==> config.mk <==
export PLATFORM = asap7
export DESIGN_NAME = hilo_muldiv_unit
export DESIGN_NICKNAME = d
export VERILOG_FILES = /design/src/rtl/hilo_muldiv_unit_pkg.sv /design/src/rtl/muldiv_core.sv /design/src/rtl/hilo_muldiv_unit.sv
export SDC_FILE = /design/constraint.sdc
export NUM_CORES = 1
export LEC_CHECK = 0
export BUFFER_PORTS_ARGS = -buffer_cell BUFx2_ASAP7_75t_R
export CORE_ASPECT_RATIO = 0.75
export CORE_UTILIZATION = 51
export CORNER = TC
export CTS_CLUSTER_DIAMETER = 30
export DETAILED_ROUTE_END_ITERATION = 8
export GPL_ROUTABILITY_DRIVEN = 0
export PLACE_DENSITY = 0.82
export SETUP_SLACK_MARGIN = 10.0
export SLEW_MARGIN = 10
export SYNTH_ARGS = -nofsm -noshare
export SYNTH_HDL_FRONTEND = slang
export SYNTH_SLANG_ARGS = --single-unit
==> constraint.sdc <==
# times in ps, capacitances in fF
create_clock -name clk -period 690 [get_ports clk]
set_input_delay 69 -clock clk [delete_from_list [all_inputs] [get_ports clk]]
set_output_delay 69 -clock clk [all_outputs]
set_load 5 [all_outputs]
==> src/rtl/hilo_muldiv_unit_pkg.sv <==
// -----------------------------------------------------------------------------
// hilo_muldiv_unit_pkg
//   Shared types for the HI/LO multiply/divide unit: the control unit's
//   alu_ctrl codes, the unit's FSM state encoding, the default operand width
//   and a small decode helper for the HI/LO move requests.
// -----------------------------------------------------------------------------
package hilo_muldiv_unit_pkg;

    localparam int DEF_WIDTH = 32;

    // alu_ctrl codes driven by the control unit. Only the HI/LO related codes
    // are acted on here; the rest are listed so that decode sites read clearly.
    typedef enum logic [3:0] {
        ADDac   = 4'd0,
        SUBac   = 4'd1,
        ANDac   = 4'd2,
        ORac    = 4'd3,
        XORac   = 4'd4,
        NORac   = 4'd5,
        SLTac   = 4'd6,
        SLTUac  = 4'd7,
        MULTUac = 4'd8,
        DIVUac  = 4'd9,
        MFHIac  = 4'd10,
        MFLOac  = 4'd11,
        MULTac  = 4'd12,
        DIVac   = 4'd13
    } alu_ctrl_t;

    typedef enum logic [1:0] {
        IDLE = 2'd0,
        MUL  = 2'd1,
        DIV  = 2'd2,
        DONE = 2'd3
    } muldiv_state_t;

    // True for the two codes that read HI or LO back into the datapath.
    function automatic logic is_mf(input logic [3:0] code);
        return (code == MFHIac) || (code == MFLOac);
    endfunction

endpackage

==> src/rtl/muldiv_core.sv <==
// -----------------------------------------------------------------------------
// muldiv_core
//   One combinational iteration of the HI/LO unit's arithmetic, applied to the
//   2*WIDTH-bit accumulator held in hilo_muldiv_unit.
//
//   Multiply (is_div=0): acc = {partial product, remaining multiplier bits}.
//     If the multiplier LSB is set, the multiplicand is added into the upper
//     half; the whole accumulator then shifts right one bit.
//   Divide   (is_div=1): acc = {partial remainder, remaining dividend bits}.
//     The remainder is shifted left pulling in the next dividend bit (a
//     WIDTH+1-bit value), the divisor is trial-subtracted, and the quotient
//     bit shifts in at the bottom. A zero divisor always "fits", which yields
//     an all-ones quotient and the dividend as remainder.
//
// Ports
//   is_div    in   1         select divide step (1) or multiply step (0)
//   acc       in   2*WIDTH   current accumulator
//   operand   in   WIDTH     multiplicand or divisor
//   acc_next  out  2*WIDTH   accumulator after one step
// -----------------------------------------------------------------------------
module muldiv_core #(
    parameter int WIDTH = 32
) (
    input  logic                 is_div,
    input  logic [2*WIDTH-1:0]   acc,
    input  logic [WIDTH-1:0]     operand,
    output logic [2*WIDTH-1:0]   acc_next
);

    logic [WIDTH:0]   mul_sum;
    logic [WIDTH:0]   partial;
    logic             fits;
    logic [WIDTH-1:0] diff;

    // NOTE: every always_comb output gets a value on every path (defaults or
    // a full if/else); a missing branch would infer a latch.
    always_comb begin
        mul_sum = {1'b0, acc[2*WIDTH-1:WIDTH]} + (acc[0] ? {1'b0, operand} : '0);

        partial = {acc[2*WIDTH-1:WIDTH], acc[WIDTH-1]};
        fits    = partial >= {1'b0, operand};
        // When the divisor fits, the true difference is below the divisor,
        // so WIDTH-bit modular subtraction is exact.
        diff    = partial[WIDTH-1:0] - operand;

        if (is_div) begin
            acc_next = {(fits ? diff : partial[WIDTH-1:0]), acc[WIDTH-2:0], fits};
        end else begin
            acc_next = {mul_sum, acc[WIDTH-1:1]};
        end
    end

endmodule

==> src/rtl/hilo_muldiv_unit.sv <==
// -----------------------------------------------------------------------------
// hilo_muldiv_unit
//   Multi-cycle HI/LO responder for MULTU / DIVU / MFHI / MFLO requests.
//   Radix-2 shift-add multiply and restoring divide, one bit per clock, WIDTH
//   iterations. Owns the HI/LO registers and drives the HI/LO read-back value
//   for the datapath result mux. stall holds off an MFHI/MFLO that would read
//   HI/LO while an operation is still iterating.
//
//   Optional build macro MULDIV_SIGNED_EN: also accept MULTac/DIVac (signed
//   MULT/DIV). Operands are turned into magnitudes when accepted, run through
//   the unsigned datapath, and the signs are fixed up as HI/LO are written.
//   Without the macro those codes are ignored and no sign logic exists.
//
// Ports
//   clk       in   1      rising-edge clock
//   rst_n     in   1      asynchronous active-low reset
//   start     in   1      request strobe, qualified by alu_ctrl
//   alu_ctrl  in   4      alu_ctrl_t code from the control unit
//   a         in   WIDTH  rs operand (multiplicand / dividend)
//   b         in   WIDTH  rt operand (multiplier / divisor)
//   busy      out  1      iteration in progress
//   done      out  1      one-cycle pulse, HI/LO hold the new result
//   stall     out  1      busy while an MFHI/MFLO is requested
//   hi        out  WIDTH  HI register
//   lo        out  WIDTH  LO register
//   mf_out    out  WIDTH  hi for MFHI, lo for MFLO, else 0
// -----------------------------------------------------------------------------
module hilo_muldiv_unit
    import hilo_muldiv_unit_pkg::*;
#(
    parameter int WIDTH = DEF_WIDTH
) (
    input  logic             clk,
    input  logic             rst_n,
    input  logic             start,
    input  logic [3:0]       alu_ctrl,
    input  logic [WIDTH-1:0] a,
    input  logic [WIDTH-1:0] b,
    output logic             busy,
    output logic             done,
    output logic             stall,
    output logic [WIDTH-1:0] hi,
    output logic [WIDTH-1:0] lo,
    output logic [WIDTH-1:0] mf_out
);

    // Counts 0..WIDTH-1 during an operation; one spare bit so it never wraps.
    localparam int CNT_W = $clog2(WIDTH) + 1;

    muldiv_state_t      state;
    muldiv_state_t      state_nxt;
    logic [CNT_W-1:0]   count;
    logic [2*WIDTH-1:0] acc;
    logic [2*WIDTH-1:0] acc_next;
    logic [WIDTH-1:0]   operand;

    logic               req_mul;
    logic               req_div;
    logic               accept_mul;
    logic               accept_div;
    logic               last_step;
    logic [WIDTH-1:0]   a_load;
    logic [WIDTH-1:0]   b_load;
    logic [WIDTH-1:0]   res_hi;
    logic [WIDTH-1:0]   res_lo;

`ifdef MULDIV_SIGNED_EN
    logic               req_signed;
    logic               neg_q;      // product / quotient must be negated
    logic               neg_r;      // remainder must be negated
`endif

    // ------------------------------------------------------------------
    // Request decode and operand preparation
    // ------------------------------------------------------------------
    always_comb begin
`ifdef MULDIV_SIGNED_EN
        req_signed = (alu_ctrl == MULTac) || (alu_ctrl == DIVac);
        req_mul    = (alu_ctrl == MULTUac) || (alu_ctrl == MULTac);
        req_div    = (alu_ctrl == DIVUac)  || (alu_ctrl == DIVac);
`else
        req_mul    = (alu_ctrl == MULTUac);
        req_div    = (alu_ctrl == DIVUac);
`endif
        a_load = a;
        b_load = b;
`ifdef MULDIV_SIGNED_EN
        if (req_signed && a[WIDTH-1]) a_load = -a;
        if (req_signed && b[WIDTH-1]) b_load = -b;
`endif
    end

    assign last_step = (count == CNT_W'(WIDTH - 1));

    // ------------------------------------------------------------------
    // FSM: state register + next-state logic
    // ------------------------------------------------------------------
    always_comb begin
        state_nxt  = state;
        accept_mul = 1'b0;
        accept_div = 1'b0;
        case (state)
            IDLE, DONE: begin
                // A start in DONE is taken right away; done still pulses
                // for the finished operation because it follows the state.
                accept_mul = start & req_mul;
                accept_div = start & req_div;
                if (accept_mul)      state_nxt = MUL;
                else if (accept_div) state_nxt = DIV;
                else                 state_nxt = IDLE;
            end
            MUL, DIV: begin
                if (last_step) state_nxt = DONE;
            end
            default: state_nxt = IDLE;
        endcase
    end

    // NOTE: sequential state uses non-blocking assignments only, so every
    // register samples the pre-edge values regardless of statement order.
    always_ff @(posedge clk or negedge rst_n) begin
        if (!rst_n) state <= IDLE;
        else        state <= state_nxt;
    end

    // ------------------------------------------------------------------
    // Arithmetic step
    // ------------------------------------------------------------------
    muldiv_core #(
        .WIDTH (WIDTH)
    ) u_core (
        .is_div   (state == DIV),
        .acc      (acc),
        .operand  (operand),
        .acc_next (acc_next)
    );

    // Final HI/LO values: acc_next is {product} for multiply and
    // {remainder, quotient} for divide, so the split is identical.
    always_comb begin
        {res_hi, res_lo} = acc_next;
`ifdef MULDIV_SIGNED_EN
        if (state == MUL) begin
            if (neg_q) {res_hi, res_lo} = -acc_next;
        end else begin
            if (neg_q) res_lo = -acc_next[WIDTH-1:0];
            if (neg_r) res_hi = -acc_next[2*WIDTH-1:WIDTH];
        end
`endif
    end

    // ------------------------------------------------------------------
    // Datapath registers
    // ------------------------------------------------------------------
    always_ff @(posedge clk or negedge rst_n) begin
        if (!rst_n) begin
            count   <= '0;
            acc     <= '0;
            operand <= '0;
            hi      <= '0;
            lo      <= '0;
`ifdef MULDIV_SIGNED_EN
            neg_q   <= 1'b0;
            neg_r   <= 1'b0;
`endif
        end else if (accept_mul || accept_div) begin
            count   <= '0;
            // Multiply: multiplier in the low half, multiplicand aside.
            // Divide:   dividend in the low half, divisor aside.
            acc     <= {{WIDTH{1'b0}}, (accept_mul ? b_load : a_load)};
            operand <= accept_mul ? a_load : b_load;
`ifdef MULDIV_SIGNED_EN
            neg_q   <= req_signed & (a[WIDTH-1] ^ b[WIDTH-1]);
            neg_r   <= req_signed & a[WIDTH-1];
`endif
        end else if (busy) begin
            acc   <= acc_next;
            count <= count + 1'b1;
            if (last_step) begin
                hi <= res_hi;
                lo <= res_lo;
            end
        end
    end

    // ------------------------------------------------------------------
    // Outputs
    // ------------------------------------------------------------------
    assign busy  = (state == MUL) || (state == DIV);
    assign done  = (state == DONE);
    assign stall = busy & is_mf(alu_ctrl);

    always_comb begin
        mf_out = '0;
        if (alu_ctrl == MFHIac)      mf_out = hi;
        else if (alu_ctrl == MFLOac) mf_out = lo;
    end

endmodule

==> impl_metrics.json, run 1 <==
{
  "status": "finished, final reports clean",
  "fin_nets": 2296,
  "r2r-start": "acc[54]",
  "combPwrFrac_pct": 70.3,
  "hold_viol_final": 0,
  "p_seq_share_pct": 20.9,
  "drc": 0,
  "vias": 21159,
  "grt_pass1_vias": 17993,
  "cts-root-buf": "BUFx8",
  "slew_headroom_pct": 15.30,
  "power_w": 0.003682,
  "synth-seq-area-share_pct": 25.52,
  "start_kind": "register",
  "p_per_area_nw_per_um2": 13590,
  "grt_pass1_wl_microns": 10090,
  "fillers": 2284,
  "max_cap_violations": 0,
  "switching_power_w": 0.001691,
  "leakage_nw": 207.8,
  "rrSetupSlack_ps": 115,
  "clkTransAtPathRegs_ps": 15,
  "grt_start_max_net_pins": 103,
  "crit_fanout": 34,
  "async_flop_share_pct": 100.0,
  "num_rows": 70,
  "io_buffers": 169,
  "place_hpwl_microns": 5009,
  "grt_overflow": 0,
  "clk_latency_ps": 84,
  "crit_path_end_kind": "output pin",
  "r2r_cells": 10,
  "track_usage_pct": 13.51,
  "cts.sinks": 168,
  "placeableCoreArea_sq_um": 481.7,
  "swShare_pct": 45.92,
  "internal-power_w": 0.001991,
  "clk_path_buf_depth": 2,
  "synth_area_sq_um": 249.6,
  "multi_input_area_sq_um": 162.2,
  "wirelength_microns": 6772,
  "hp-class": "input pin to asynchronous set/reset pin",
  "crit_required_ps": 621,
  "pwr-share-clk_pct": 8.8,
  "ys_seq_elements": 168,
  "start_util_pct": 51.81,
  "peakVddDrop_uv": 4731,
  "cts_buffers": 17,
  "ctsResizeCount": 0,
  "ys_types": 46,
  "die-area_sq_um": 582.7,
  "r2r_end": "acc[59]",
  "fin_hold_ws_ps": 16.89,
  "die_width_microns": 27.54,
  "drv_slew": 0,
  "firstDrtPassIters": 5,
  "drive_above_1_share_pct": 38.39,
  "ant_nets": 0,
  "viasPerCell": 8.776,
  "synth_cells": 2015,
  "path_class": "register to output pin",
  "finClkSkew_ps": 8.575,
  "area_growth_pct": 8.582,
  "regArea_sq_um": 63.69,
  "wl_m4_microns": 1248,
  "syn_area_per_cell_sq_um": 0.1239,
  "tightest_slew_ps": 271.0,
  "wl_m3_microns": 3157,
  "utilization_pct": 56.25,
  "antenna_cells": 0,
  "period_minus_slack_ps": 603.0,
  "period_share_pct": 87.38,
  "m2Wirelength_microns": 2093,
  "htreeDepth": 4,
  "synth_ff_type": "DFFASRHQNx1",
  "rsz0062_at_grt": "false",
  "max_freq_mhz": 1659,
  "tritoncts": "built",
  "tns_ps": 0,
  "final-setup-viol-count": 0,
  "drtIter0Drc": 712,
  "ys_warn_count": 1,
  "top_layer": "M6",
  "die_h_microns": 21.16,
  "worst_ep_arrival_time_ps": 534,
  "ios": 170,
  "wire_per_inst_microns": 2.809,
  "crit_start": "state[0]"
}
[worst max path at each step]
stage / to / slack (ps)
finish: busy / 87
global route: busy / 78
CTS: busy / 94
detailed placement: hi[20] / 138
global placement: hi[20] / 143
floorplan: hi[21] / 84
[critical path, cell delays in order, from the launching register on]
cell and delay [ps]:
DFFASRHQNx1 110, INVx1 30, NAND2x1 31, AND2x2 29, BUFx3 48, INVx1 73, BUFx3 62, BUFx2 47
[metal layers]
layer | vias up | GRT usage, %
M5 | 8 | 3.275
M2 | 11252 | 32.60
M1 | 7295 | -
M4 | 287 | 4.257
M3 | 2317 | 26.03
M6 | 0 | 0.1064
M7 | - | 0
[Yosys cell counts (2+ instances only)]
cell type	n	area (sq um)
OR5x1	6	0.6998
XOR2x2	9	1.443
OA22x2	14	2.041
BUFx12f	2	0.5249
OAI22x1	19	2.770
BUFx6f	9	1.312
OR3x1	86	7.523
OA21x2	110	11.23
AO31x2	5	1.166
AND5x1	3	0.3499
AND3x1	39	3.412
NAND2x1	122	10.67
AO211x2	8	1.866
OAI21x1	28	3.266
AO21x1	220	19.25
AO32x1	18	2.100
AOI211x1	6	1.050
XNOR2x2	126	20.21
AOI22x1	50	7.290
AOI21x1	55	6.415
AO33x2	2	0.2916
FAx1	2	0.4082
AND2x2	113	9.885
OA31x2	11	2.406
AO221x1	17	2.479
DFFASRHQNx1	168	63.69
BUFx2	140	10.21
OA222x2	4	0.6998
MAJx2	29	3.805
NOR2x1	68	5.949
AO22x1	19	2.493
XNOR2x1	16	2.799
BUFx3	20	1.750
AND4x1	20	2.041
NAND3x1	2	0.3208
NOR3x1	6	0.9623
OR4x1	32	3.266
INVx1	206	9.010
INVx2	9	0.5249
OA211x2	144	16.80
OR2x2	41	3.587
BUFx4f	3	0.3499
AO222x2	5	0.8748
[placed cells by master, fill, tap and decap left out, drive strengths merged, types with 2 or more instances in the layout]
cell type  count
AOI22         50
NOR2          68
OA31          11
OR2           41
AND4          20
OR3           86
FA             2
AO221         17
INV          224
MAJ           29
BUF          214
OA22          14
XOR2           9
NOR3           6
AO22          20
NAND3          2
OA21         110
AO211          8
AO32          18
TIEHI        168
OR5            6
AO31           5
OAI21         28
OR4           32
CKINVDC        4
OA211        144
DFFASRHQN    168
AND2         113
AND5           3
AOI211         6
AO33           2
XNOR2        142
AND3          39
OAI22         19
AOI21         55
AO222          5
OA222          4
NAND2        122
AO21         220
[registers in the layout, indices dropped and copies added (netlist names)]
name / count
hi: 32
operand: 32
state: 2
lo: 32
acc: 64
count: 6
[kinds of logic after synthesis]
| kind of cell | synth area share (%) |
|---|---|
| AOI/OAI and AO/OA | 33.99 |
| xor gates and xnor gates | 9.797 |
| adders and majority gates | 1.688 |
| buffers and inverters | 9.488 |
| DFF | 25.52 |
| other | 0.01753 |
| and+or+nand+nor | 19.50 |
[power groups by stage]
| stage | logic, W | clock network (W) | registers [W] |
|---|---|---|---|
| after floorplan | 0.00245 | 0 | 0.000572 |
| after global placement | 0.00252 | 0 | 0.000762 |
| after detailed placement | 0.00254 | 0 | 0.000768 |
| after CTS | 0.00255 | 0.000323 | 0.000763 |
| after global routing | 0.00267 | 0.000332 | 0.000780 |
| final | 0.00259 | 0.000323 | 0.000770 |
[stage by stage]
step                      area (sq um)  setup WS, ps  cells
after detailed placement         262.7         138.2   2378
final                            271.0         87.04   2411
after global placement           262.7         142.8   2378
after global routing             271.0         78.22   2411
after floorplan                  256.9         84.14   2182
after CTS                        270.5         93.57   2409
[area by class of cell]
cell class	instances	area share (%)
multi-input cells	1457	59.84
flip-flops and latches	168	23.50
repair buffers	196	5.682
inverters	215	3.519
tie cells	168	2.712
clock buffers	18	2.034
well taps	176	1.894
clock inverters	13	0.8178
[what timing repair did]
item | in CTS | in global routing
endpoints found under the hold margin | 0 | 1
setup buffers | 0 | 0
hold buffers | 0 | 1
Note: power is estimated with default switching activity, not from simulation.
==> inputs of run 2 (changes only) <==
--- a/config.mk
+++ b/config.mk
@@ -12,7 +12,7 @@
 export CTS_CLUSTER_DIAMETER = 30
 export DETAILED_ROUTE_END_ITERATION = 8
 export GPL_ROUTABILITY_DRIVEN = 0
-export PLACE_DENSITY = 0.82
+export PLACE_DENSITY = 0.84
 export SETUP_SLACK_MARGIN = 10.0
 export SLEW_MARGIN = 10
 export SYNTH_ARGS = -nofsm -noshare
==> constraint.sdc (replaced) <==
# times in ps, capacitances in fF
create_clock -name clk -period 510 [get_ports clk]
set_input_delay 51 -clock clk [delete_from_list [all_inputs] [get_ports clk]]
set_output_delay 51 -clock clk [all_outputs]
set_load 5 [all_outputs]
==> run 2 against run 1 <==
Against the previous run:
- final cell count increased by 3.6%
- combinational power increased by 49%
- via count increased by 3.6%
- core utilization increased by 1.7 points
- clock skew increased by 3.2 ps
- count of clock-buffer cells in the layout unchanged
- first-iteration DRC count increased by 5.8%
- worst hold slack got worse by 16 ps
- worst setup slack got worse by 70 ps
- sequential power increased by 9.4%
- final area increased by 3.1%
- clock power increased by 43%
- critical endpoint is now hi[24]
==> impl_metrics.json, run 2 (synthesis results as in run 1) <==
{
  "status": "finished, final reports clean",
  "fin_area_sq_um": 279.3,
  "die_width_microns": 27.54,
  "area_growth_pct": 11.90,
  "crit_slowest_cell": "DFFASRHQNx1",
  "switching_power_w": 0.002360,
  "largest_register": "acc",
  "swShare_pct": 45.76,
  "internal-power_w": 0.002797,
  "drv_slew": 0,
  "drtIter0Drc": 753,
  "critPathMaxStageDelay_ps": 70,
  "grt_start_max_net_pins": 86,
  "crit_family": "compound AO/OA/AOI/OAI gates",
  "leakage_nw": 219.6,
  "cts_buffers": 17,
  "period_minus_slack_ps": 492.8,
  "max_cap_violations": 0,
  "viasPerCell": 8.769,
  "clk_latency_ps": 87,
  "vias": 21913,
  "antenna_cells": 0,
  "num_rows": 70,
  "final_cells": 2499,
  "fillers": 2219,
  "tightest_slew_ps": 203.7,
  "fin_nets": 2383,
  "path_buf_inv": 3,
  "r2r_cells": 13,
  "slew_headroom_pct": 36.36,
  "worst_ep_arrival_time_ps": 553,
  "htreeDepth": 4,
  "placeableCoreArea_sq_um": 481.7,
  "dpl.cell_count": 2455,
  "cts-root-buf": "BUFx8",
  "dp_slack_ps": 29.05,
  "ios": 170,
  "max_freq_mhz": 2029,
  "pwr-share-clk_pct": 8.9,
  "drive_above_1_share_pct": 40.77,
  "drc": 0,
  "layout_common_cells": "AO21x1 (219), INVx1 (206), BUFx2 (170), DFFASRHQNx1 (168), TIEHIx1 (168)",
  "grt.m2_usage_pct": 33.32,
  "crit_required_ps": 570,
  "placed_cell_area_sq_um": 269.7,
  "grt.busiest_layer": "M2",
  "peakVddDrop_uv": 6291,
  "grt_use_m3_pct": 27.85,
  "wirelength_microns": 7123,
  "tritoncts": "built",
  "cp_num_cells": 13,
  "clkTransAtPathRegs_ps": 24,
  "period_share_pct": 96.63,
  "final-setup-viol-count": 0,
  "largest_reg_flops": 64,
  "cts.sinks": 168,
  "final_common_cell": "AO21x1",
  "start_util_pct": 51.81,
  "setup_ws_ps": 17.21,
  "use_m4_pct": 4.797,
  "combPwrFrac_pct": 74.7,
  "die_h_microns": 21.16,
  "track_usage_pct": 14.11,
  "hold_viol_final": 0,
  "io_buffers": 169,
  "crit_fanout": 6,
  "hp-class": "input pin to register",
  "die-area_sq_um": 582.7,
  "fin_hold_ws_ps": 1.275,
  "start_kind": "register",
  "finClkSkew_ps": 11.76,
  "cp_cell_sequence": "BUFx10 -> BUFx3 -> BUFx3 -> OA21x2 -> NOR2x1 -> AND4x1 -> AOI22x1 -> OR4x1 -> AO211x2 -> OA211x2 -> OA21x2 -> XNOR2x1 -> OA211x2",
  "wire_per_inst_microns": 2.850,
  "whs_path_depth": 4,
  "p_per_area_nw_per_um2": 18470,
  "grt_pass1_vias": 18625,
  "grt_pass1_wl_microns": 10530,
  "path_class": "register to register",
  "rsz0062_at_grt": "false",
  "firstDrtPassIters": 4,
  "clk_path_buf_depth": 2,
  "ant_nets": 0,
  "tns_ps": 0,
  "place_hpwl_microns": 5384,
  "p_seq_share_pct": 16.3,
  "crit_path_end_kind": "register",
  "grt_overflow": 0
}
-- run 2: cell count changes in the layout (fill, tap and decap cells not counted), sizes merged --
| cell | previous run | this run |
|---|---|---|
| BUF | 214 | 301 |
| CKINVDC | 4 | 6 |
| INV | 224 | 223 |
-- run 2: metrics by stage --
stage,total power (W),util (%)
3_3_place_gp,0.004546,55.99
4_1_cts,0.005066,57.80
5_1_grt,0.005279,57.97
2_1_floorplan,0.004115,-
3_5_place_dp,0.004597,55.99
6_report,0.005158,57.97
-- run 2: path summary, 6_finish.rpt --
| path | startpoint | to | slack (ps) |
|---|---|---|---|
| worst max-delay path | acc[0] | hi[24] | 17 |
| worst min-delay path | a[23] | acc[23] | 1 |
| worst max register to register | acc[0] | hi[24] | 17 |
| worst min register to register | acc[21] | acc[21] | 56 |
| max in group asynchronous | rst_n | acc[8] | 343 |
| min in group asynchronous | rst_n | hi[29] | 8 |
-- run 2: worst register-to-register path, stage delays in order, from the launching register on --
cell,delay [ps]
DFFASRHQNx1,70
BUFx10,33
BUFx3,27
BUFx3,24
OA21x2,26
NOR2x1,16
AND4x1,35
AOI22x1,30
OR4x1,58
AO211x2,32
OA211x2,42
OA21x2,28
XNOR2x1,16
OA211x2,29
-- run 2: power groups by stage --
stage               Clock, W  Combinational [W]  Sequential [W]
floorplan                  0            0.00334        0.000774
CTS                 0.000458            0.00377        0.000840
global placement           0            0.00370        0.000842
finish              0.000461            0.00385        0.000842
global route        0.000472            0.00396        0.000851
detailed placement         0            0.00375        0.000847
-- run 2: cell type report --
type	instances	area (sq um)	share of cell area, %
multi-input combinational	1457	162.2	58.07
clock inverter	14	2.901	1.039
timing repair buffer	283	23.01	8.238
sequential	168	63.69	22.80
tap	176	5.132	1.838
tie	168	7.348	2.631
inverter	215	9.535	3.414
clock buffer	18	5.482	1.963
-- run 2: repair_timing --
item	4_1_cts	5_1_grt
setup buffers	1	7
hold endpoints to repair	57	0
gates resized for setup	2	5
cloned	0	1
setup endpoints to repair	2	4
hold buffers	3	0
-- run 2: layer usage --
metal / routed length (microns) / vias up
M1: - / 7473
M6: 2 / 6
M5: 226 / 8
M4: 1394 / 261
M3: 3396 / 2543
M2: 2093 / 11622
M7: 9 / -
==> inputs of run 3 (changes only) <==
--- a/config.mk
+++ b/config.mk
@@ -12,9 +12,11 @@
 export CTS_CLUSTER_DIAMETER = 30
 export DETAILED_ROUTE_END_ITERATION = 8
 export GPL_ROUTABILITY_DRIVEN = 0
-export PLACE_DENSITY = 0.84
+export PLACE_DENSITY = 0.85
 export SETUP_SLACK_MARGIN = 10.0
 export SLEW_MARGIN = 10
 export SYNTH_ARGS = -nofsm -noshare
 export SYNTH_HDL_FRONTEND = slang
+export SYNTH_HIERARCHICAL = 1
+export SYNTH_MINIMUM_KEEP_SIZE = 0
 export SYNTH_SLANG_ARGS = --single-unit
==> run 3 against run 2 <==
Against the previous run:
- the run now ends with setup timing unresolved
- highest routed layer is now M6
- core utilization up 1.3 points
- synthesized area fell by 5.4%
- combinational power shrank 28%
- sequential cell count did not move
- critical endpoint is now hi[29]
==> impl_metrics.json, run 3 <==
{
  "synth_adder_area_share_pct": 2.563,
  "synth_commonest_cells": "INVx1 (238), AND2x2 (170), DFFASRHQNx1 (168)",
  "ys_types": 46,
  "hold_viol_final": 0,
  "firstDrtPassIters": 6,
  "m2Wirelength_microns": 1972,
  "r2r_end": "hi[29]",
  "crit_path_end_kind": "register",
  "ant_nets": 0,
  "setup_ws_ps": -7.587,
  "drtIter0Drc": 556,
  "layout_common_cells": "INVx1 (231), AND2x2 (169), BUFx2 (169), DFFASRHQNx1 (168), TIEHIx1 (168)",
  "regArea_sq_um": 63.69,
  "async_flop_share_pct": 100.0,
  "synth-compound-area-share_pct": 26.64,
  "path_class": "register to register",
  "final_common_cell": "INVx1",
  "synth_area_leaders": "DFFASRHQNx1 (27%), XNOR2x2 (7.3%), AND2x2 (6.3%), AO21x1 (5.7%), NAND2x1 (4.7%)",
  "cts-root-buf": "BUFx8",
  "rrSetupSlack_ps": -8,
  "fillers": 2064,
  "synth-xor-area-share_pct": 10.46,
  "ios": 170,
  "p_per_area_nw_per_um2": 13910,
  "antenna_cells": 0,
  "ys_warn_count": 33,
  "yosys.area.top_type_share_pct": 26.98,
  "track_usage_pct": 12.92,
  "yosysMostFrequentCell": "INVx1",
  "synth_area_sq_um": 236.1,
  "num_rows": 68,
  "viasPerCell": 8.257,
  "p_seq_share_pct": 13.2,
  "switching_power_w": 0.001648,
  "combPwrFrac_pct": 74.5,
  "grt_pass1_wl_microns": 9281,
  "r2r-start": "operand[0]",
  "max_cap_violations": 0,
  "placeableCoreArea_sq_um": 455.1,
  "area_growth_pct": 14.20,
  "largest_register": "acc",
  "crit_required_ps": 581,
  "clkTransAtPathRegs_ps": 17,
  "fin_hold_ws_ps": 12.91,
  "max_freq_mhz": 1932,
  "wirelength_microns": 6133,
  "tns_ps": -17.01,
  "vias": 19718,
  "placed_cell_area_sq_um": 257.9,
  "cts.sinks": 168,
  "swShare_pct": 43.96,
  "final-setup-viol-count": 3,
  "fin_nets": 2312,
  "fin_area_sq_um": 269.6,
  "multi_input_area_sq_um": 149.5,
  "wl_m3_microns": 3001,
  "drv_slew": 0,
  "crit_fanout": 4,
  "synth-seq-area-share_pct": 26.98,
  "io_buffers": 169,
  "period_minus_slack_ps": 517.6,
  "rsz0062_at_grt": "true",
  "clk_latency_ps": 84,
  "place_hpwl_microns": 4492,
  "r2r_cells": 15,
  "die-area_sq_um": 553.8,
  "ys_seq_elements": 168,
  "peakVddDrop_uv": 5823,
  "internal-power_w": 0.002101,
  "violations": "setup timing",
  "htreeDepth": 4,
  "wire_per_inst_microns": 2.568,
  "slew_headroom_pct": 13.78,
  "synth_ff_type": "DFFASRHQNx1",
  "pwr-share-clk_pct": 12.3,
  "grt_overflow": 0,
  "leakage_nw": 221.7,
  "yosysTopAreaCell": "DFFASRHQNx1",
  "finClkSkew_ps": 8.876,
  "start_util_pct": 51.87,
  "synth-simple-area-share_pct": 23.64,
  "largest_reg_flops": 64,
  "die_width_microns": 26.84,
  "synth_cells": 1900,
  "grt_pass1_vias": 17265,
  "synth_comb_area_leader": "compound AO/OA/AOI/OAI gates",
  "worst_ep_arrival_time_ps": 588,
  "grt_start_max_net_pins": 90,
  "drc": 0,
  "status": "finished with violations",
  "die_h_microns": 20.63,
  "drive_above_1_share_pct": 43.38,
  "start_kind": "register",
  "tightest_slew_ps": 275.9,
  "hp-class": "input pin to asynchronous set/reset pin",
  "period_share_pct": 101.5,
  "crit_start": "operand[0]",
  "cts_buffers": 17,
  "power_w": 0.003749,
  "tritoncts": "built",
  "clk_path_buf_depth": 2,
  "syn_area_per_cell_sq_um": 0.1242,
  "wl_m4_microns": 1002
}
## run 3: changes by cell type after synthesis, moves of 25 or more
cell	change
AND2x2	+57
AND3x1	+58
AO21x1	-65
AOI21x1	-36
BUFx2	-25
INVx1	+32
OA211x2	-84
OA22x2	+47
## run 3: how the worst max path moves through the flow
stage / endpoint / slack, ps / cells past startpoint
floorplan: hi[29] / -97 / 21
global placement: hi[29] / -0.9 / 15
detailed placement: hi[29] / -4 / 15
CTS: hi[29] / -3 / 15
global route: hi[29] / -12 / 15
finish: hi[29] / -8 / 15
## run 3: through the flow
stage,util [%],cells,setup slack [ps]
after global placement,56.68,2333,-0.8569
after global routing,59.24,2388,-12.38
after detailed placement,56.68,2333,-3.795
after floorplan,-,2067,-97.36
after CTS,58.87,2372,-3.163
final,59.24,2388,-7.587
## run 3: area by class of cell
type	count	share of cell area (%)
multi-input combinational	1340	55.47
tie	168	2.726
clock inverter	15	1.460
tap	136	1.471
timing repair buffer	305	9.356
clock buffer	17	1.969
sequential	168	23.62
inverter	239	3.926
## run 3: power groups by stage
stage                     Clock (W)  Combinational (W)  Sequential [W]
after detailed placement          0            0.00268        0.000502
after global routing       0.000474            0.00288        0.000498
after floorplan                   0            0.00236        0.000495
final                      0.000461            0.00279        0.000495
after global placement            0            0.00266        0.000500
after CTS                  0.000462            0.00272        0.000495
## run 3: cell families (layout without fill, tap and decap cells)
group	after synthesis	in the layout
compound gates	527	527
xor+xnor	152	152
flops	168	168
fa+ha+maj	45	45
simple gates	616	616
other cells	1	168
buf+inv	391	576
## run 3: routing by layer
metal / part of all wire (%) / global-route usage (%) / vias up
M3: 49 / 25.91 / 1923
M7: 0 / 0 / -
M4: 16 / 4.074 / 187
M1: - / - / 6995
M6: 0.098 / 0 / 0
M2: 32 / 30.66 / 10611
M5: 2.4 / 2.377 / 2
## run 3: what timing repair did
action / CTS / global route
hold endpoints to repair: 0 / 4
resized for setup: 3 / 15
setup endpoints to repair: 48 / 61
setup buffers: 7 / 13
hold buffers: 0 / 1
gates cloned: 0 / 2
pin swaps: 12 / 15
## run 3: critical path: stages (launching register included)
cell and delay, ps:
DFFASRHQNx1 59, INVx1 14, AND3x1 19, INVx1 13
FAx1 30, MAJx2 38, AND2x4 19, OA33x2 42
OR3x1 34, AO31x2 22, AO221x1 34, AO221x1 40
OR4x1 40, OA211x2 36, OA211x2 37, OA21x2 24
